The PDK used here is ASAP7 with modified .lib files: the timing, capacitance and power values were changed, while the .lef, .gds and wire RC files are unchanged. All results below are for the modified .lib, and differ from what the original PDK gives.

**config.mk**
```make
export PLATFORM = asap7
export DESIGN_NAME = gerenciador_atributos
export DESIGN_NICKNAME = d
export VERILOG_FILES = /design/src/rtl/gerenciador_atributos.sv
export SDC_FILE = /design/constraint.sdc
export NUM_CORES = 1
export LEC_CHECK = 0
export ABC_AREA = 0
export ABC_CLOCK_PERIOD_IN_PS = 460
export BUFFER_PORTS_ARGS = -buffer_cell BUFx2_ASAP7_75t_R
export CAP_MARGIN = 5
export CORE_MARGIN = 2
export CORE_UTILIZATION = 24
export CORNER = TC
export DETAILED_ROUTE_END_ITERATION = 10
export PLACE_DENSITY = 0.44
export SETUP_SLACK_MARGIN = 10.0
export SLEW_MARGIN = 10
export SYNTH_ARGS = -nofsm -noshare
export SYNTH_HDL_FRONTEND = slang
export SYNTH_SLANG_ARGS = --single-unit
export TC_NLDM_LIB_FILES = /design/modified/asap7sc7p5t_AO_RVT_TT_nldm_211120.lib /design/modified/asap7sc7p5t_INVBUF_RVT_TT_nldm_220122.lib /design/modified/asap7sc7p5t_OA_RVT_TT_nldm_211120.lib /design/modified/asap7sc7p5t_SIMPLE_RVT_TT_nldm_211120.lib /design/modified/asap7sc7p5t_SEQ_RVT_TT_nldm_220123.lib
```
**constraint.sdc**
```tcl
# times in ps, capacitances in fF
create_clock -name clk -period 460 [get_ports clk]
set_input_delay 69 -clock clk [delete_from_list [all_inputs] [get_ports clk]]
set_output_delay 69 -clock clk [all_outputs]
set_load 3 [all_outputs]
```
**src/rtl/gerenciador_atributos.sv**
```systemverilog
// Virtual-pet attribute manager: a prescaler paces updates of hunger, happiness and rest levels driven by the pet state.
// Optional low-level alert comparator enabled by macro GERENCIADOR_ATRIBUTOS_ALERTA_EN.
module gerenciador_atributos #(
  parameter int TICK_DIV  = 50000000,
  parameter int GAIN      = 8,
  parameter int DECAY     = 1,
  parameter int ALERT_LIM = 32
) (
  input  logic       clk,
  input  logic       rst,
  input  logic [3:0] estado,
  output logic [7:0] fome,
  output logic [7:0] felicidade,
  output logic [7:0] sono,
  output logic       tick,
  output logic       alerta
);

  localparam int              CW       = $clog2(TICK_DIV);
  localparam logic [CW-1:0]   CNT_MAX  = CW'(TICK_DIV - 1);
  localparam logic [9:0]      GAIN_W   = 10'(GAIN);
  localparam logic [9:0]      DECAY_W  = 10'(DECAY);
  localparam logic [9:0]      DECAY2_W = 10'(2 * DECAY);

  localparam logic [3:0] ST_DORMINDO   = 4'b0001;
  localparam logic [3:0] ST_COMENDO    = 4'b0010;
  localparam logic [3:0] ST_DANDO_AULA = 4'b0100;
  localparam logic [3:0] ST_MORTO      = 4'b1000;

  if (TICK_DIV < 2 || ALERT_LIM < 0 || ALERT_LIM > 256) begin : g_bad_params
    $error("gerenciador_atributos: illegal TICK_DIV or ALERT_LIM");
  end

  logic [CW-1:0] cnt;
  logic [CW-1:0] cnt_nx;
  logic [7:0]    fome_nx;
  logic [7:0]    felicidade_nx;
  logic [7:0]    sono_nx;

  function automatic logic [7:0] sat_inc(input logic [7:0] v, input logic [9:0] d);
    logic [9:0] s;
    s = {2'b00, v} + d;
    return (s > 10'd255) ? 8'd255 : s[7:0];
  endfunction

  function automatic logic [7:0] sat_dec(input logic [7:0] v, input logic [9:0] d);
    logic [9:0] s;
    s = {2'b00, v} - d;
    return ({2'b00, v} < d) ? 8'd0 : s[7:0];
  endfunction

  // Prescaler next count, wrapping after the tick cycle
  always_comb begin
    if (cnt == CNT_MAX) begin
      cnt_nx = '0;
    end else begin
      cnt_nx = cnt + CW'(1);
    end
  end

  // Attribute next-state; only the tick cycle's closing edge changes anything
  always_comb begin
    fome_nx       = fome;
    felicidade_nx = felicidade;
    sono_nx       = sono;
    if (tick) begin
      case (estado)
        ST_DORMINDO: begin
          fome_nx       = sat_dec(fome, DECAY_W);
          felicidade_nx = sat_dec(felicidade, DECAY_W);
          sono_nx       = sat_inc(sono, GAIN_W);
        end
        ST_COMENDO: begin
          fome_nx       = sat_inc(fome, GAIN_W);
          felicidade_nx = sat_dec(felicidade, DECAY_W);
          sono_nx       = sat_dec(sono, DECAY_W);
        end
        ST_DANDO_AULA: begin
          fome_nx       = sat_dec(fome, DECAY_W);
          felicidade_nx = sat_inc(felicidade, GAIN_W);
          sono_nx       = sat_dec(sono, DECAY2_W);
        end
        ST_MORTO: begin
          fome_nx       = fome;
          felicidade_nx = felicidade;
          sono_nx       = sono;
        end
        default: begin
          fome_nx       = sat_dec(fome, DECAY_W);
          felicidade_nx = sat_dec(felicidade, DECAY_W);
          sono_nx       = sat_dec(sono, DECAY_W);
        end
      endcase
    end else begin
      fome_nx       = fome;
      felicidade_nx = felicidade;
      sono_nx       = sono;
    end
  end

  // Prescaler, tick pulse and attribute registers
  always_ff @(posedge clk) begin
    if (rst) begin
      cnt        <= '0;
      tick       <= 1'b0;
      fome       <= 8'd255;
      felicidade <= 8'd255;
      sono       <= 8'd255;
    end else begin
      cnt        <= cnt_nx;
      tick       <= (cnt_nx == CNT_MAX);
      fome       <= fome_nx;
      felicidade <= felicidade_nx;
      sono       <= sono_nx;
    end
  end

`ifdef GERENCIADOR_ATRIBUTOS_ALERTA_EN
  localparam logic [9:0] LIM_W = 10'(ALERT_LIM);

  // Alert judged on the values being loaded so it moves with the attributes
  always_ff @(posedge clk) begin
    if (rst) begin
      alerta <= 1'b0;
    end else begin
      alerta <= ({2'b00, fome_nx} < LIM_W) |
                ({2'b00, felicidade_nx} < LIM_W) |
                ({2'b00, sono_nx} < LIM_W);
    end
  end
`else
  assign alerta = 1'b0;
`endif

endmodule

```
**asap7_excerpts/config.mk**
```make
# From asap7/config.mk (excerpt)
# A value set with ?= is a default, which the design's own settings replace.
export DONT_USE_CELLS          = *x1p*_ASAP7* *xp*_ASAP7*
export DONT_USE_CELLS          += SDF* ICG*
export MIN_ROUTING_LAYER       ?= M2
export MIN_CLK_ROUTING_LAYER   ?= M4
export MAX_ROUTING_LAYER       ?= M7
```
**asap7_excerpts/tech.lef**
```lef
# From asap7/lef/asap7_tech_1x_201209.lef (excerpt)
LAYER M2
  TYPE ROUTING ;
  DIRECTION HORIZONTAL ;
  WIDTH 0.018 ;
  PITCH 0.045 0.036 ;
END M2
LAYER M3
  TYPE ROUTING ;
  DIRECTION VERTICAL ;
  PITCH 0.036 ;
  WIDTH 0.018 ;
END M3
LAYER M4
  TYPE ROUTING ;
  DIRECTION HORIZONTAL ;
  PITCH 0.048 ;
  WIDTH 0.024 ;
END M4
LAYER M5
  TYPE ROUTING ;
  DIRECTION VERTICAL ;
  PITCH 0.048 ;
  WIDTH 0.024 ;
END M5
LAYER M6
  TYPE ROUTING ;
  DIRECTION HORIZONTAL ;
  PITCH 0.064 ;
  WIDTH 0.032 ;
END M6
LAYER M7
  TYPE ROUTING ;
  DIRECTION VERTICAL ;
  PITCH 0.064 ;
  WIDTH 0.032 ;
  TYPE ROUTING ;
  DIRECTION VERTICAL ;
END M7
# From asap7/lef/asap7sc7p5t_28_R_1x_220121a.lef (excerpt)
SITE asap7sc7p5t
  CLASS CORE ;
  SIZE 0.054 BY 0.270 ;
END asap7sc7p5t
```
**asap7_excerpts/setRC.tcl**
```tcl
# From asap7/setRC.tcl (excerpt)
# kohm/um and fF/um, for estimates until the routed wires are extracted.
set_layer_rc -layer M2 -resistance 4.62311E-02 -capacitance 1.84542E-01
set_layer_rc -layer M3 -resistance 3.63251E-02 -capacitance 1.53955E-01
set_layer_rc -layer M4 -resistance 2.03083E-02 -capacitance 1.89434E-01
set_layer_rc -layer M5 -resistance 1.93005E-02 -capacitance 1.71593E-01
set_layer_rc -layer M6 -resistance 1.18619E-02 -capacitance 1.76146E-01
set_layer_rc -layer M7 -resistance 1.25311E-02 -capacitance 1.47030E-01
set_wire_rc -signal -resistance 3.23151E-02 -capacitance 1.73323E-01
set_wire_rc -clock -resistance 5.13971E-02 -capacitance 1.44549E-01
```
**asap7_excerpts/modified/cells.lib**
```liberty
/* Modified .lib (not the original ASAP7 values) */
/* Excerpt of the modified library that the flow read. Cells: for some kinds of gate, the type with
   the most total area after synthesis (run 1). Some cells of the worst setup path after layout (run
   1) are included. Some of that path's arcs have their delay table, with only the index points near
   the path's slews and loads. Where several tables fit an arc's edges, the slowest sets its delay;
   tables that set no delay on this path are left out. Further tables are examples, with their first
   few index points only. Units and nominal conditions, the same in each file, are given once. Other
   cells, attributes and tables are omitted. */
/* /design/modified/asap7sc7p5t_AO_RVT_TT_nldm_211120.lib (modified) */
library (asap7sc7p5t_AO_RVT_TT_nldm_211120) {
  delay_model : table_lookup;
  capacitive_load_unit (1,ff);
  leakage_power_unit : "1pW";
  time_unit : "1ps";
  voltage_unit : "1V";
  nom_voltage : 0.7;
  lu_table_template (delay_template_7x7_x1) {
    variable_1 : input_net_transition;
    variable_2 : total_output_net_capacitance;
  }
  power_lut_template (power_template_7x7_x1) {
    variable_1 : input_transition_time;
    variable_2 : total_output_net_capacitance;
  }
  cell (AO21x1_ASAP7_75t_R) {
    area : 0.08748;
    leakage_power () {
      value : 84.9331;
    }
    pin (Y) {
      direction : output;
      function : "(A1 * A2) + (B)";
      timing () {
        related_pin : "A1";
        timing_sense : positive_unate;
        timing_type : combinational;
        cell_rise (delay_template_7x7_x1) {
          index_1 ("5, 10");
          index_2 ("0.72, 1.44, 2.88");
          values ( \
            "25.411, 30.3986, 39.4614", \
            "27.0995, 32.0846, 41.1392" \
          );
        }
      }
      internal_power () {
        related_pin : "B";
        when : "(!A1 * !A2)";
        rise_power (power_template_7x7_x1) {
          index_1 ("5, 10");
          index_2 ("0.72, 1.44, 2.88");
          values ( \
            "0.113201, 0.117741, 0.121458", \
            "0.108541, 0.112825, 0.116679" \
          );
        }
      }
    }
    pin (A1) {
      direction : input;
      capacitance : 0.650549;
    }
    pin (A2) {
      direction : input;
      capacitance : 0.666923;
    }
    pin (B) {
      direction : input;
      capacitance : 0.667762;
    }
  }
}
/* /design/modified/asap7sc7p5t_INVBUF_RVT_TT_nldm_220122.lib (modified) */
library (asap7sc7p5t_INVBUF_RVT_TT_nldm_211120) {
  lu_table_template (delay_template_7x7_x1) {
    variable_1 : input_net_transition;
    variable_2 : total_output_net_capacitance;
  }
  cell (BUFx2_ASAP7_75t_R) {
    area : 0.0729;
    leakage_power () {
      value : 126.876;
    }
    pin (Y) {
      direction : output;
      function : "A";
    }
    pin (A) {
      direction : input;
      capacitance : 0.550307;
    }
  }
  cell (BUFx6f_ASAP7_75t_R) {
    area : 0.1458;
    pin (Y) {
      direction : output;
      function : "A";
      timing () {
        related_pin : "A";
        timing_sense : positive_unate;
        timing_type : combinational;
        cell_fall (delay_template_7x7_x1) {
          index_1 ("10, 20, 40");
          index_2 ("2.88, 5.76, 11.52");
          values ( \
            "24.4064, 27.512, 32.711", \
            "29.3394, 32.4009, 37.6004", \
            "37.6377, 40.8512, 46.2314" \
          );
        }
      }
    }
    pin (A) {
      direction : input;
      capacitance : 1.23896;
    }
  }
  cell (INVx1_ASAP7_75t_R) {
    area : 0.04374;
    leakage_power () {
      value : 67.018;
    }
    pin (Y) {
      direction : output;
      function : "!A";
      timing () {
        related_pin : "A";
        timing_sense : negative_unate;
        timing_type : combinational;
        cell_rise (delay_template_7x7_x1) {
          index_1 ("5, 10, 20");
          index_2 ("0.72, 1.44");
          values ( \
            "8.21951, 11.7111", \
            "10.3522, 13.8229", \
            "13.7959, 18.1696" \
          );
        }
      }
    }
    pin (A) {
      direction : input;
      capacitance : 0.781109;
    }
  }
}
/* /design/modified/asap7sc7p5t_OA_RVT_TT_nldm_211120.lib (modified) */
library (asap7sc7p5t_OA_RVT_TT_nldm_211120) {
  lu_table_template (delay_template_7x7_x1) {
    variable_1 : input_net_transition;
    variable_2 : total_output_net_capacitance;
  }
  cell (OA21x2_ASAP7_75t_R) {
    area : 0.10206;
    pin (Y) {
      direction : output;
      function : "(A1 * B) + (A2 * B)";
      timing () {
        related_pin : "B";
        timing_sense : positive_unate;
        timing_type : combinational;
        when : "(A1 * !A2)";
        cell_fall (delay_template_7x7_x1) {
          index_1 ("10, 20, 40, 80");
          index_2 ("1.44, 2.88");
          values ( \
            "28.0652, 32.5425", \
            "33.4612, 37.9386", \
            "42.5918, 47.2394", \
            "55.1833, 60.1852" \
          );
        }
      }
    }
    pin (A1) {
      direction : input;
      capacitance : 0.654527;
    }
    pin (A2) {
      direction : input;
      capacitance : 0.690171;
    }
    pin (B) {
      direction : input;
      capacitance : 0.675732;
    }
  }
  cell (OAI21x1_ASAP7_75t_R) {
    area : 0.11664;
    leakage_power () {
      value : 123.275;
    }
    pin (Y) {
      direction : output;
      function : "(!A1 * !A2) + (!B)";
    }
    pin (A1) {
      direction : input;
      capacitance : 1.31263;
    }
    pin (A2) {
      direction : input;
      capacitance : 1.12395;
    }
    pin (B) {
      direction : input;
      capacitance : 1.47581;
    }
  }
}
/* /design/modified/asap7sc7p5t_SIMPLE_RVT_TT_nldm_211120.lib (modified) */
library (asap7sc7p5t_SIMPLE_RVT_TT_nldm_211120) {
  lu_table_template (delay_template_7x7_x1) {
    variable_1 : input_net_transition;
    variable_2 : total_output_net_capacitance;
  }
  power_lut_template (power_template_7x7_x1) {
    variable_1 : input_transition_time;
    variable_2 : total_output_net_capacitance;
  }
  cell (AND3x1_ASAP7_75t_R) {
    area : 0.08748;
    leakage_power () {
      value : 65.494;
    }
    pin (Y) {
      direction : output;
      function : "(A * B * C)";
      timing () {
        related_pin : "A";
        timing_sense : positive_unate;
        timing_type : combinational;
        cell_rise (delay_template_7x7_x1) {
          index_1 ("5, 10");
          index_2 ("0.72, 1.44, 2.88");
          values ( \
            "32.4167, 38.0147, 47.5882", \
            "34.3345, 40.0025, 49.466" \
          );
        }
      }
    }
    pin (A) {
      direction : input;
      capacitance : 0.595653;
    }
    pin (B) {
      direction : input;
      capacitance : 0.558545;
    }
    pin (C) {
      direction : input;
      capacitance : 0.557813;
    }
  }
  cell (NAND2x1_ASAP7_75t_R) {
    area : 0.08748;
    leakage_power () {
      value : 92.1479;
    }
    pin (Y) {
      direction : output;
      function : "(!A) + (!B)";
      timing () {
        related_pin : "A";
        timing_sense : negative_unate;
        timing_type : combinational;
        cell_rise (delay_template_7x7_x1) {
          index_1 ("5, 10");
          index_2 ("0.72, 1.44");
          values ( \
            "14.8393, 19.0781", \
            "17.2923, 21.6702" \
          );
        }
      }
    }
    pin (A) {
      direction : input;
      capacitance : 1.31694;
    }
    pin (B) {
      direction : input;
      capacitance : 1.31714;
    }
  }
  cell (NOR2x1_ASAP7_75t_R) {
    area : 0.08748;
    leakage_power () {
      value : 68.9328;
    }
    pin (Y) {
      direction : output;
      function : "(!A * !B)";
    }
    pin (A) {
      direction : input;
      capacitance : 0.971319;
    }
    pin (B) {
      direction : input;
      capacitance : 0.986665;
    }
  }
  cell (NOR3x1_ASAP7_75t_R) {
    area : 0.16038;
    pin (Y) {
      direction : output;
      function : "(!A * !B * !C)";
      timing () {
        related_pin : "A";
        timing_sense : negative_unate;
        timing_type : combinational;
        cell_rise (delay_template_7x7_x1) {
          index_1 ("20, 40");
          index_2 ("0.72, 1.44");
          values ( \
            "20.522, 26.1366", \
            "25.6421, 32.6174" \
          );
        }
      }
    }
    pin (A) {
      direction : input;
      capacitance : 1.27636;
    }
    pin (B) {
      direction : input;
      capacitance : 1.23986;
    }
    pin (C) {
      direction : input;
      capacitance : 1.19814;
    }
  }
  cell (OR4x1_ASAP7_75t_R) {
    area : 0.10206;
    leakage_power () {
      value : 74.6146;
    }
    pin (Y) {
      direction : output;
      function : "(A) + (B) + (C) + (D)";
    }
    pin (A) {
      direction : input;
      capacitance : 0.763104;
    }
    pin (B) {
      direction : input;
      capacitance : 0.706374;
    }
    pin (C) {
      direction : input;
      capacitance : 0.701155;
    }
    pin (D) {
      direction : input;
      capacitance : 0.726057;
    }
  }
  cell (OR5x1_ASAP7_75t_R) {
    area : 0.11664;
    pin (Y) {
      direction : output;
      function : "(A) + (B) + (C) + (D) + (E)";
      timing () {
        related_pin : "E";
        timing_sense : positive_unate;
        timing_type : combinational;
        cell_fall (delay_template_7x7_x1) {
          index_1 ("10, 20, 40");
          index_2 ("0.72, 1.44, 2.88");
          values ( \
            "70.7258, 77.5975, 88.6721", \
            "73.5905, 80.4702, 91.5356", \
            "78.501, 85.4015, 96.4513" \
          );
        }
      }
    }
    pin (A) {
      direction : input;
      capacitance : 0.661326;
    }
    pin (B) {
      direction : input;
      capacitance : 0.601174;
    }
    pin (C) {
      direction : input;
      capacitance : 0.599048;
    }
    pin (D) {
      direction : input;
      capacitance : 0.599854;
    }
    pin (E) {
      direction : input;
      capacitance : 0.647608;
    }
  }
  cell (TIELOx1_ASAP7_75t_R) {
    area : 0.04374;
    leakage_power () {
      value : 1.58937;
    }
    pin (L) {
      direction : output;
      function : "0";
    }
  }
  cell (XNOR2x2_ASAP7_75t_R) {
    area : 0.16038;
    leakage_power () {
      value : 196.326;
    }
    pin (Y) {
      direction : output;
      function : "(A * B) + (!A * !B)";
      timing () {
        related_pin : "A";
        timing_sense : positive_unate;
        timing_type : combinational;
        when : "B";
        cell_rise (delay_template_7x7_x1) {
          index_1 ("5, 10");
          index_2 ("1.44, 2.88, 5.76");
          values ( \
            "20.78, 24.287, 30.3094", \
            "21.8756, 25.3821, 31.4058" \
          );
        }
      }
      internal_power () {
        related_pin : "B";
        when : "!A";
        rise_power (power_template_7x7_x1) {
          index_1 ("5, 10, 20");
          index_2 ("1.44, 2.88, 5.76");
          values ( \
            "0.401547, 0.407974, 0.414289", \
            "0.3983, 0.404461, 0.410545", \
            "0.39352, 0.39968, 0.406111" \
          );
        }
      }
    }
    pin (A) {
      direction : input;
      capacitance : 0.924022;
    }
    pin (B) {
      direction : input;
      capacitance : 0.893331;
    }
  }
}
/* /design/modified/asap7sc7p5t_SEQ_RVT_TT_nldm_220123.lib (modified) */
library (asap7sc7p5t_SEQ_RVT_TT_nldm_220123) {
  lu_table_template (delay_template_7x7) {
    variable_1 : input_net_transition;
    variable_2 : total_output_net_capacitance;
  }
  power_lut_template (passive_power_template_7x1) {
    variable_1 : input_transition_time;
  }
  cell (DFFHQNx1_ASAP7_75t_R) {
    area : 0.2916;
    leakage_power () {
      value : 188.384;
    }
    pin (QN) {
      direction : output;
      function : "IQN";
      timing () {
        related_pin : "CLK";
        timing_sense : non_unate;
        timing_type : rising_edge;
        cell_fall (delay_template_7x7) {
          index_1 ("40, 80");
          index_2 ("0.72, 1.44, 2.88");
          values ( \
            "59.9674, 65.5577, 74.4528", \
            "68.2149, 73.8358, 82.7358" \
          );
        }
      }
    }
    pin (CLK) {
      direction : input;
      capacitance : 0.588673;
      internal_power () {
        when : "(!D * !QN)";
        fall_power (passive_power_template_7x1) {
          index_1 ("5, 10, 20");
          values ( \
            "0.585314, 0.581813, 0.575796" \
          );
        }
      }
    }
    pin (D) {
      direction : input;
      capacitance : 0.692939;
    }
    ff (IQN,IQNN) {
      clocked_on : "CLK";
      next_state : "!D";
    }
  }
}
```
The following results are with the modified .lib, not the original.
---- Word-level counts from Yosys, hierarchy flattened ----
Index checks and enable logic that the tools add are counted.
storage, ports and cells
  flip-flop bits (word level) ............. 51
  input bits .............................. 6
  output and inout bits ................... 26
  logic and storage cells ................. 39
cells by class
  add/sub/neg operators ................... 8
  $lt $le $gt $ge ......................... 7
  equality and inequality tests ........... 6
  multiplexer cells ....................... 11
  bitwise gates (word level) .............. 1
  reduce and logical (&&, ||, !) cells .... 1
operators by type and width
  operator                 count
  $mux W8                  7
  $eq A26 B26 Y1 const B   2
  $pmux W8 S2              2
  $add A8 B4 Y9 const B    3
  $gt A9 B8 Y1 const B     3
  $add A26 B1 Y26 const B  1
  $mux W26                 1
  $lt A8 B1 Y1 const B     3
  $pmux W8 S3              1
  $sub A8 B1 Y8 const B    3
  $lt A8 B2 Y1 const B     1
  $sub A8 B2 Y8 const B    1
  $eq A4 B1 Y1 const B     1
  $eq A4 B2 Y1 const B     1
  $eq A4 B3 Y1 const B     1
  $eq A4 B4 Y1 const B     1
  $reduce_and A2 Y1        1
  $not A1 Y1               1

---- Depth between registers and ports, before layout ----
Gate-level depths: netlist (run 1).
  depth after elaboration ................. 4
  gate-level depth with buffers ........... 9
  gate-level depth less buffers ........... 6

---- Worst setup path after synthesis (run 1) ----
No wires, ideal clock.
  path type ............................... register to register
  start point ............................. register cnt[1]
  end point ............................... register tick
  library setup time ...................... 20.4 ps
  data arrival time ....................... 504.8 ps
  data required time ...................... 439.6 ps
  slack ................................... -65.3 ps
  cell stages (with the launch flop) ...... 8
  path buffers ............................ 1
  clock period less this slack ............ 525.3 ps
  cells stage by stage .................... DFFHQNx1 > OR4x2 > OR4x2 > BUFx6f > OA21x2 > OR3x1 > OR5x1 > NOR3x1
on the way
  longest elaborated chain between the ends .. 3
  elaborated cells between the ends (all ways) .. 4
  those cells by class .................... add/sub: 1; eq/ne: 2; mux: 1
ends and longest elaborated chain
  item                                                      line    RTL
  start: declaration                                        34      logic [CW-1:0] cnt;
  start signal: assignment                                  110     cnt <= cnt_nx;
  $add A26 B1 Y26 / $eq A26 B26 Y1 (equally long branches)  57, 54
  $mux W26 *                                                54      if (cnt == CNT_MAX) begin
  $eq A26 B26 Y1 *                                          111     tick <= (cnt_nx == CNT_MAX);
  end signal: assignment                                    111
  end: declaration                                          15      output logic tick,
Mark *: on every way between the ends. The rest lies on a longest branch, timed or not.
A chain may end at the register's enable or synchronous reset.

---- Final worst setup path (run 1) ----
  start point ............................. register cnt[2]
  end point ............................... register tick
Same word-level chain as after synthesis.

---- The excerpt's cells in the synthesized netlist (run 1) ----
instances and area
  library cell      count  total area (um^2)
  DFFHQNx1          51     14.872
  AO21x1            48     4.199
  XNOR2x2           16     2.566
  AND3x1            24     2.100
  NOR2x1            24     2.100
  NAND2x1           22     1.925
  INVx1             43     1.881
  OR4x1             18     1.837
  BUFx2             21     1.531
  OAI21x1           10     1.166
  OA21x2            10     1.021
  OR5x1             8      0.933
  NOR3x1            4      0.642
  BUFx6f            3      0.437
  TIELOx1           1      0.044
  other types (23)  102    11.212
  all cells         405    48.464

---- Worst setup path after layout (run 1), arc by arc ----
Extracted parasitics: loads include the wires, and delays are computed at the effective capacitance, not at the whole load.
launch
  path type ............................... register to register
  clock arrival at the launching flip-flop .. 87.4 ps
arcs
  library cell  pins       transitions   input wire delay (ps)  input slew (ps)  fanout  load capacitance (fF)  cell delay (ps)  output arrival (ps)
  DFFHQNx1      CLK to QN  rise to fall  0.0                    44.2             2       1.64                   67.6             155.0
  OR4x2         C to Y     fall to fall  0.1                    28.4             2       2.56                   80.6             235.6
  BUFx6f        A to Y     fall to fall  0.3                    32.7             4       3.37                   35.0             270.9
  OR4x2         B to Y     fall to fall  0.4                    12.9             2       1.46                   68.1             339.4
  OA21x2        B to Y     fall to fall  0.1                    25.7             1       0.83                   34.1             373.7
  OR5x1         E to Y     fall to fall  0.1                    14.1             1       0.64                   71.1             444.9
  OR5x2         C to Y     fall to fall  0.0                    23.1             1       1.40                   86.5             531.4
  NOR3x1        A to Y     fall to rise  0.1                    29.3             1       0.76                   23.2             554.8
end of the path
  data arrival time ....................... 554.8 ps
  data required time ...................... 532.3 ps
  slack ................................... -22.5 ps

The following results are with the modified .lib, not the original.
==> results of run 1 <==
==> logic make-up (layout without fill, tap and decap cells) <==
family,count (synthesis),after routing,synth area share
AOI/OAI and AO/OA,92,92,0.199
xor gates and xnor gates,20,20,0.0662
buffers and inverters,70,139,0.0854
DFF,51,51,0.307
other,1,1,0.000903
and+or+nand+nor,171,171,0.341
==> stage by stage <==
step | std cells | cell area, sq um
after floorplan | 405 | 48.6
after global placement | 566 | 56.4
after detailed placement | 566 | 56.4
after CTS | 576 | 57.9
after global routing | 578 | 58.3
final | 578 | 58.3
==> cell type report <==
cell class / instances / area (sq um)
tie: 1 / 0.0437
sequential: 51 / 14.9
fill: 951 / 140
timing repair buffer: 88 / 7.49
inverter: 43 / 1.88
clock buffer: 8 / 1.25
multi-input combinational: 283 / 29.7
tap: 104 / 3.03
==> cells in the mapped netlist (5+ instances only) <==
master | count | area (sq um)
DFFHQNx1 | 51 | 14.9
AO21x1 | 48 | 4.20
INVx1 | 43 | 1.88
AND3x1 | 24 | 2.10
NOR2x1 | 24 | 2.10
NAND2x1 | 22 | 1.92
BUFx2 | 21 | 1.53
OR3x1 | 18 | 1.57
OR4x1 | 18 | 1.84
AND2x2 | 17 | 1.49
XNOR2x2 | 16 | 2.57
OR2x2 | 15 | 1.31
OA21x2 | 10 | 1.02
OAI21x1 | 10 | 1.17
OR5x1 | 8 | 0.933
OR4x2 | 7 | 0.816
OA211x2 | 6 | 0.700
AO221x1 | 5 | 0.729
AO32x1 | 5 | 0.583
==> flip-flops by register name, indices dropped and copies added (netlist names) <==
| register | count |
|---|---|
| sono | 8 |
| tick | 1 |
| fome | 8 |
| cnt | 26 |
| felicidade | 8 |
==> worst max-delay path, stage by stage (launching register included) <==
cell	delay (ps)
DFFHQNx1	68
OR4x2	81
BUFx6f	35
OR4x2	68
OA21x2	34
OR5x1	71
OR5x2	86
NOR3x1	23
==> routing by layer <==
| layer | wire [um] | up-vias |
|---|---|---|
| M2 | 479 | 2043 |
| M5 | 27 | 0 |
| M4 | 51 | 24 |
| M7 | 0 | - |
| M6 | 0 | 0 |
| M3 | 543 | 146 |
| M1 | - | 1553 |
==> where the power goes <==
group / leakage [nW] / internal (mW) / switching (mW)
Combinational: 43.0 / 0.00771 / 0.0118
Clock: 1.62 / 0.0487 / 0.0525
Sequential: 9.03 / 0.134 / 0.00135
Total: 53.6 / 0.190 / 0.0657
==> worst max-delay path by stage <==
| stage | to | slack, ps | cells after the start |
|---|---|---|---|
| 2_1_floorplan | tick | -65 | 7 |
| 3_3_place_gp | tick | -29 | 7 |
| 3_5_place_dp | tick | -34 | 7 |
| 4_1_cts | tick | -24 | 7 |
| 5_1_grt | tick | -32 | 7 |
| 6_report | tick | -23 | 7 |
==> what timing repair did <==
action | 4_1_cts | 5_1_grt
hold buffers | 0 | 0
setup buffers | 2 | 2
resized for setup | 2 | 3
endpoints found under the hold margin | 0 | 0
endpoints found under the setup margin | 2 | 8
pin swaps | 10 | 5
==> results by group, run 1 <==
Global route
  • Vias in the first global route: roughly 3,600
  • GR Layer Usage M4: 0.0113
  • First-pass GRT wire length: approximately 1700 um
  • GRT Total Usage: 0.0404
  • M3 usage: 0.0823
  • Busiest grt layer: M2
  • Global-route M2 utilization: 0.0912
  • Largest net degree at the start of global routing: 18
  • Global route total overflow: 0

Outcome
  • Failing checks: setup timing
  • Outcome: finished with violations

Synthesis
  • Ys async rst share: 0
  • Yosys warns: 1
  • Post-synthesis register bit count: 51
  • Syn Std Cell Area: 48.5 sq um
  • Cells after Synth: about 410
  • Yosys cell types: 38
  • Register area share after synthesis: 0.307
  • Primary FF master, synth: DFFHQNx1
  • Avg Cell Area, Syn: about 0.12 sq um
  • Syn Nets: roughly 410

Route
  • Antenna Nets Post-Route: 0
  • DRT Pass-1 Iters: 4
  • Starting DRT DRC Count: 73
  • Vias per inst: 6.52
  • DRC viols: 0
  • Avg WL per Cell: between 1.5 and 2 um
  • DR vias: roughly 3,800
  • Post-Route WL: 1100 um

Worst setup path
  • Setup CP Type: reg2reg
  • Startpoint Class: flop
  • Worst R2R End: tick
  • Worst R2R Setup Slack: -23 ps
  • Worst r2r src: cnt[2]
  • Arrival @ worst endpoint: 555 ps
  • Worst Setup SP: cnt[2]
  • Worst-path maximum fanout: 4
  • Reg2Reg Depth: 7
  • WP data required: between 500 and 600 ps
  • CP endpoint kind: flop

Min path
  • Hold Startpoint: rst
  • Hold Crit Endpoint: cnt[5]
  • Hold Crit Class: in2reg
  • WHS Path Cells: 2

Pwr
  • Power density cells: roughly 4400 mW/mm^2
  • Peak supply drop: approximately 0.0013 V
  • Total power: 256 uW
  • Static leakage: 53.6 nW

CTS
  • Clk buf depth: 2
  • Clock-pin slew on the worst setup and hold paths: around 44 ps
  • Worst-skew pair later-pin latency: approximately 89 ps
  • CTS tree: done
  • Num Clock Sinks: 51
  • Clk root buf: BUFx4
  • CTS buffer count: 5
  • H-tree lvl count: 2

Placement
  • Number of buffers added on ports: 30
  • Setup WS pre-CTS: -34.1 ps
  • HPWL Detailed: 843 um
  • RePlAce Congestion: between 0.5 and 0.6

STA
  • Final-report hold violation count: 0
  • RSZ-0062 raised after global routing: true
  • Slew margin rel.: 0.513
  • Final Cycle Share: 1.05
  • Final hold slack: approximately 53 ps
  • Worst-Margin Slew: 156 ps
  • Final setup viols: 3
  • Setup TNS Final: -48.4 ps
  • Final worst slack: -22.5 ps
  • Worst Skew: between 6 and 7 ps
  • Period minus WS final: just under 500 ps
  • Fmax: 2070 MHz
  • Max Slew Vio Count: 0

Die
  • Initial Util: 0.244
  • Row cnt: 52
  • Die Area: between 300 and 400 sq um
  • Die Span X: roughly 18 um
  • Core area: 199 sq um
  • I/O pin total: 32
  • Chip height: ~18 um

Final layout
  • Utilization after layout: 0.293
  • Commonest non-fill, non-tap cells in the layout: BUFx3 (54), DFFHQNx1 (51), AO21x1 (48)
  • NumNets Final: 479
  • Commonest non-fill, non-tap cell in the layout: BUFx3
  • # diodes: 0
  • Layout area overhead: 20.2%
  • Share of layout cells above drive strength 1: 0.384

Flow run
  • Max cap viols: 0
(Power assumes the default switching activity.)
==> run 2, diff against run 1 <==
--- a/config.mk
+++ b/config.mk
@@ -8,13 +8,14 @@
 export ABC_AREA = 0
 export ABC_CLOCK_PERIOD_IN_PS = 460
 export BUFFER_PORTS_ARGS = -buffer_cell BUFx2_ASAP7_75t_R
-export CAP_MARGIN = 5
+export CAP_MARGIN = 10
 export CORE_MARGIN = 2
-export CORE_UTILIZATION = 24
+export CORE_UTILIZATION = 54
 export CORNER = TC
 export DETAILED_ROUTE_END_ITERATION = 10
-export PLACE_DENSITY = 0.44
+export PLACE_DENSITY = 0.8
 export SETUP_SLACK_MARGIN = 10.0
+export SKIP_LAST_GASP = 1
 export SLEW_MARGIN = 10
 export SYNTH_ARGS = -nofsm -noshare
 export SYNTH_HDL_FRONTEND = slang
The following results are with the modified .lib, not the original.
==> run 2 against run 1 <==
The flow still finishes with violations (setup timing). Sequential power about the same. Power fell by 13%. Register-to-register slack worse by 7 ps. Final area is 2.8% lower. Global-route usage increased by 2.3 points. Count of clock-buffer cells in the layout fell by 3. Cell count shrank 7.1%. Die area fell by 45%. Sequential share of layout area grew 0.74 points. Worst hold slack worse by 5.1 ps.
==> results by group, run 2 (synthesis results as in run 1) <==
Pwr
  • Total power: 222 uW (was 256 uW)
  • Peak supply drop: 0.00188 V (was 0.00131 V)
  • Static leakage: 52.3 nW (was 53.6 nW)
  • Power density cells: 3920 mW/mm^2 (was 4390 mW/mm^2)

Final layout
  • Commonest non-fill, non-tap cell in the layout: DFFHQNx1 (was BUFx3)
  • NumNets Final: 474 (was 479)
  • # diodes: 0 (unchanged)
  • Commonest non-fill, non-tap cells in the layout: DFFHQNx1 (51), AO21x1 (48), BUFx3 (47) (was BUFx3 (54), DFFHQNx1 (51), AO21x1 (48))
  • Largest reg by FF count: cnt (unchanged)
  • Share of layout cells above drive strength 1: 0.384 (about the same)
  • Largest register FFs: 26 (unchanged)
  • Layout area overhead: 16.8% (was 20.2%)
  • Finished Layout Cells: 537 (was 578)
  • Utilization after layout: 0.657 (was 0.293)

Min path
  • Hold Crit Class: in2reg (unchanged)
  • WHS Path Cells: 2 (unchanged)

Route
  • DRC viols: 0 (unchanged)
  • DR vias: 3,880 (was 3,766)
  • DRT Pass-1 Iters: 3 (was 4)
  • Starting DRT DRC Count: 95 (was 73)
  • Antenna Nets Post-Route: 0 (unchanged)
  • Avg WL per Cell: 1.79 um (was 1.90 um)
  • Post-Route WL: 960 um (was 1100 um)
  • Vias per inst: 7.23 (was 6.52)

Die
  • Die Span X: 13.5 um (was 18.2 um)
  • I/O pin total: 32 (unchanged)
  • Die Area: 182 sq um (was 332 sq um)
  • Row cnt: 34 (was 52)
  • Core area: 86.3 sq um (was 199 sq um)
  • Initial Util: 0.562 (was 0.244)
  • Chip height: 13.5 um (was 18.2 um)

Global route
  • Largest net degree at the start of global routing: 17 (was 18)
  • Vias in the first global route: 3,524 (was 3,570)
  • First-pass GRT wire length: 1570 um (was 1740 um)
  • Global route total overflow: 0 (unchanged)
  • GRT Total Usage: 0.0629 (was 0.0404)

STA
  • Final setup viols: 1 (was 3)
  • Fmax: 2040 MHz (was 2070 MHz)
  • Final Cycle Share: 1.06 (was 1.05)
  • Final-report hold violation count: 0 (unchanged)
  • Period minus WS final: 489 ps (was 483 ps)
  • Max Slew Vio Count: 0 (unchanged)
  • Worst Skew: 11.2 ps (was 6.72 ps)
  • Worst-Margin Slew: 154 ps (was 156 ps)
  • RSZ-0062 raised after global routing: true (unchanged)
  • Slew margin rel.: 0.520 (was 0.513)
  • Final worst slack: -29.3 ps (was -22.5 ps)

Flow run
  • Max cap viols: 0 (unchanged)

Worst setup path
  • Startpoint Class: flop (unchanged)
  • Worst-path maximum fanout: 5 (was 4)
  • WP data required: 539 ps (was 532 ps)
  • Setup CP Type: reg2reg (unchanged)
  • Arrival @ worst endpoint: 568 ps (was 555 ps)
  • CP endpoint kind: flop (unchanged)
  • Reg2Reg Depth: 7 (unchanged)

Placement
  • HPWL Detailed: 733 um (was 843 um)
  • RePlAce Congestion: 0.558 (was 0.549)
  • Dpl cells: 523 (was 566)
  • Number of buffers added on ports: 30 (unchanged)
  • Setup WS pre-CTS: -27.7 ps (was -34.1 ps)

CTS
  • CTS tree: done (unchanged)
  • H-tree lvl count: 2 (unchanged)
  • Worst-skew pair later-pin latency: 91 ps (was 89 ps)
  • CTS buffer count: 5 (unchanged)
  • # hold bufs at CTS: 0 (unchanged)
  • Clk root buf: BUFx2 (was BUFx4)
  • Clock-pin slew on the worst setup and hold paths: 80 ps (was 44 ps)
  • Clk buf depth: 2 (unchanged)
  • Num Clock Sinks: 51 (unchanged)

Outcome
  • Failing checks: setup timing (unchanged)
  • Outcome: finished with violations (unchanged)
-- run 2: changes by cell type in the layout (fill, tap and decap cells not counted), sizes merged --
cell  change
INV       +3
BUF       -8
-- run 2: where the power goes --
group          leakage [nW]  switching [mW]  internal (mW)
Sequential             9.03         0.00131          0.134
Combinational          42.6          0.0119        0.00856
Clock                 0.652          0.0519         0.0138
-- run 2: area by class of cell --
| cell class | count | area (sq um) |
|---|---|---|
| Clock buffer | 5 | 0.365 |
| Clock inverter | 3 | 0.233 |
| Fill cell | 423 | 29.6 |
| Inverter | 43 | 1.88 |
| Multi-Input combinational cell | 283 | 30.0 |
| Sequential cell | 51 | 14.9 |
| Tap cell | 68 | 1.98 |
| Tie cell | 1 | 0.0437 |
| Timing Repair Buffer | 83 | 7.29 |
-- run 2: repair_timing --
action / 4_1_cts / 5_1_grt
setup buffers: 4 / 3
setup endpoints to repair: 5 / 6
pin swaps: 9 / 9
gates resized for setup: 7 / 6
-- run 2: worst paths after layout --
kind,startpoint,end,slack (ps)
min reg2reg,cnt[23],cnt[23],85
min,rst,cnt[5],48
max,cnt[3],tick,-29
max reg2reg,cnt[3],tick,-29
-- run 2: through the flow --
step,area (sq um),TNS (ps),hold slack [ps]
2_1_floorplan,48.6,-70.6,80.7
3_3_place_gp,54.6,-23.1,86.5
3_5_place_dp,54.6,-27.7,87.4
4_1_cts,55.8,-25.9,45.5
5_1_grt,56.6,-42.7,47.4
6_report,56.6,-29.3,48.3
-- run 2: worst max-delay path, cell delays in order, from the launching register on --
cell      delay [ps]
DFFHQNx1          75
OR4x2             80
OR4x2             88
BUFx6f            39
OA21x2            37
OR3x1             53
OR5x1             77
NOR3x1            28
-- run 2: layer usage --
metal / part of all wire / wire length [um] / global-route usage / up-vias
M1: - / - / - / 1543
M2: 0.38 / 362 / 0.142 / 2080
M3: 0.52 / 496 / 0.132 / 230
M4: 0.078 / 75 / 0.0131 / 27
M5: 0.026 / 25 / 0.0159 / 0
M6: 0 / 0 / 0 / 0
M7: 0 / 0 / 0 / -
==> run 3, diff against run 2 <==
--- a/config.mk
+++ b/config.mk
@@ -13,7 +13,7 @@
 export CORE_UTILIZATION = 54
 export CORNER = TC
 export DETAILED_ROUTE_END_ITERATION = 10
-export PLACE_DENSITY = 0.8
+export PLACE_DENSITY = 0.89
 export SETUP_SLACK_MARGIN = 10.0
 export SKIP_LAST_GASP = 1
 export SLEW_MARGIN = 10
The following results are with the modified .lib, not the original.
==> run 3 against run 2 <==
The run still ends with setup timing unresolved. Largest cell class unchanged. Cell count fell by 0.56%. Non-clock buffer count down 3. Sequential share of layout area increased by 0.17 points. Critical path depth fell by 1. Sequential power about the same. Critical endpoint unchanged. Largest power group unchanged. Power is 11% higher.
==> results by group, run 3 (synthesis results as in run 1) <==
Outcome
  • Outcome: finished with violations (unchanged)
  • Failing checks: setup timing (unchanged)

Pwr
  • Static leakage: 52.0 nW (was 52.3 nW)
  • Power density cells: 4390 mW/mm^2 (was 3920 mW/mm^2)
  • Peak supply drop: 0.00179 V (was 0.00188 V)
  • Total power: 247 uW (was 222 uW)

CTS
  • Num Clock Sinks: 51 (unchanged)
  • Worst-skew pair later-pin latency: 90 ps (was 91 ps)
  • CTS buffer count: 5 (unchanged)
  • Clk buf depth: 2 (unchanged)
  • H-tree lvl count: 2 (unchanged)
  • Clk root buf: BUFx2 (unchanged)
  • Clock-pin slew on the worst setup and hold paths: 75 ps (was 80 ps)
  • CTS tree: done (unchanged)

Worst setup path
  • Reg2Reg Depth: 6 (was 7)
  • Critical Path, Cell by Cell: OR4x1 > OR5x1 > OR4x1 > XNOR2x2 > OR5x2 > NOR3x1 (was OR4x2 > OR4x2 > BUFx6f > OA21x2 > OR3x1 > OR5x1 > NOR3x1)
  • Worst R2R Setup Slack: -26 ps (was -29 ps)
  • Worst path slowest cell: OR5x1 (was OR4x2)
  • Startpoint Class: flop (unchanged)
  • Largest stage delay, worst path: 98 ps (was 88 ps)
  • WP data required: 530 ps (was 539 ps)
  • CP most frequent cell: OR4x1 (was OR4x2)
  • Setup CP Type: reg2reg (unchanged)
  • CP endpoint kind: flop (unchanged)
  • Worst-path maximum fanout: 5 (unchanged)
  • Crit path buf inv count: 0 (was 1)
  • WP depth: 6 (was 7)
  • Arrival @ worst endpoint: 556 ps (was 568 ps)
  • Worst path top cell family by delay: simple AND/OR/NAND/NOR gates (unchanged)

STA
  • Setup TNS Final: -30.3 ps (was -29.3 ps)
  • Final hold slack: 52.4 ps (was 48.3 ps)
  • Final Cycle Share: 1.06 (about the same)
  • Fmax: 2060 MHz (was 2040 MHz)
  • Worst-Margin Slew: 147 ps (was 154 ps)
  • Final-report hold violation count: 0 (unchanged)
  • Max Slew Vio Count: 0 (unchanged)
  • Slew margin rel.: 0.540 (was 0.520)
  • Final worst slack: -25.5 ps (was -29.3 ps)
  • Worst Skew: 11.4 ps (was 11.2 ps)
  • RSZ-0062 raised after global routing: true (unchanged)
  • Final setup viols: 2 (was 1)
  • Period minus WS final: 486 ps (was 489 ps)

Global route
  • Vias in the first global route: 3,537 (was 3,524)
  • First-pass GRT wire length: 1560 um (was 1570 um)
  • Global route total overflow: 0 (unchanged)
  • GRT Total Usage: 0.0627 (was 0.0629)
  • Largest net degree at the start of global routing: 20 (was 17)

Route
  • Vias per inst: 7.29 (was 7.23)
  • Antenna Nets Post-Route: 0 (unchanged)
  • Avg WL per Cell: 1.78 um (was 1.79 um)
  • DRC viols: 0 (unchanged)
  • DRT Pass-1 Iters: 2 (was 3)
  • Starting DRT DRC Count: 108 (was 95)
  • DR vias: 3,893 (was 3,880)
  • Post-Route WL: 950 um (was 960 um)

Final layout
  • Layout area overhead: 16.1% (was 16.8%)
  • Utilization after layout: 0.652 (was 0.657)
  • Largest reg by FF count: cnt (unchanged)
  • Commonest non-fill, non-tap cell in the layout: DFFHQNx1 (unchanged)
  • Multi-input logic area: 29.5 sq um (was 30.0 sq um)
  • Commonest non-fill, non-tap cells in the layout: DFFHQNx1 (51), AO21x1 (48), BUFx3 (45) (was DFFHQNx1 (51), AO21x1 (48), BUFx3 (47))
  • # diodes: 0 (unchanged)
  • Sequential cell area: 14.9 sq um (unchanged)
  • Share of layout cells above drive strength 1: 0.371 (was 0.384)
  • Largest register FFs: 26 (unchanged)
  • FILL cells: 403 (was 423)
  • NumNets Final: 471 (was 474)

Placement
  • Number of buffers added on ports: 30 (unchanged)
  • HPWL Detailed: 745 um (was 733 um)
  • RePlAce Congestion: 0.562 (was 0.558)

Die
  • Die Area: 182 sq um (unchanged)
  • Die Span X: 13.5 um (unchanged)
  • I/O pin total: 32 (unchanged)
  • Row cnt: 34 (unchanged)
  • Core area: 86.3 sq um (unchanged)
  • Initial Util: 0.562 (unchanged)
  • Chip height: 13.5 um (unchanged)

Flow run
  • Max cap viols: 0 (unchanged)

Min path
  • Hold Crit Class: in2reg (unchanged)
  • WHS Path Cells: 2 (unchanged)
[run 3: what timing repair did]
item,CTS,global route
resized for setup,1,0
pin swaps,12,0
setup buffers,1,0
hold buffers,0,0
setup endpoints to repair,3,3
[run 3: area by class of cell]
type	instances	share of cell area
Timing Repair Buffer	80	0.122
Clock buffer	8	0.0197
Tap cell	68	0.0352
Sequential cell	51	0.264
Tie cell	1	0.000777
Multi-Input combinational cell	283	0.525
Inverter	43	0.0334
[run 3: power by group]
| group | switching, mW | internal [mW] | total, mW |
|---|---|---|---|
| clock network | 0.0510 | 0.0410 | 0.0920 |
| registers | 0.00129 | 0.134 | 0.136 |
| logic | 0.0116 | 0.00771 | 0.0193 |
| total | 0.0639 | 0.183 | 0.247 |
[run 3: path summary, 6_finish.rpt]
kind              startpoint       to
hold / removal           rst   cnt[5]
hold reg to reg      cnt[23]  cnt[23]
setup reg to reg     cnt[15]     tick
setup / recovery     cnt[15]     tick
[run 3: layer usage]
metal	up-vias	track usage	wire (um)
M1	1537	-	-
M2	2092	0.138	350
M3	238	0.137	503
M4	26	0.0129	78
M5	0	0.0139	18
M6	0	0	0
M7	-	0	0
[run 3: per-stage QoR]
| step | instances | setup WS (ps) | instance area, sq um |
|---|---|---|---|
| floorplan | 405 | -65.3 | 48.6 |
| global placement | 525 | -20.2 | 55.0 |
| detailed placement | 525 | -22.8 | 55.0 |
| CTS | 534 | -22.3 | 56.3 |
| global route | 534 | -36.4 | 56.3 |
| finish | 534 | -25.5 | 56.3 |
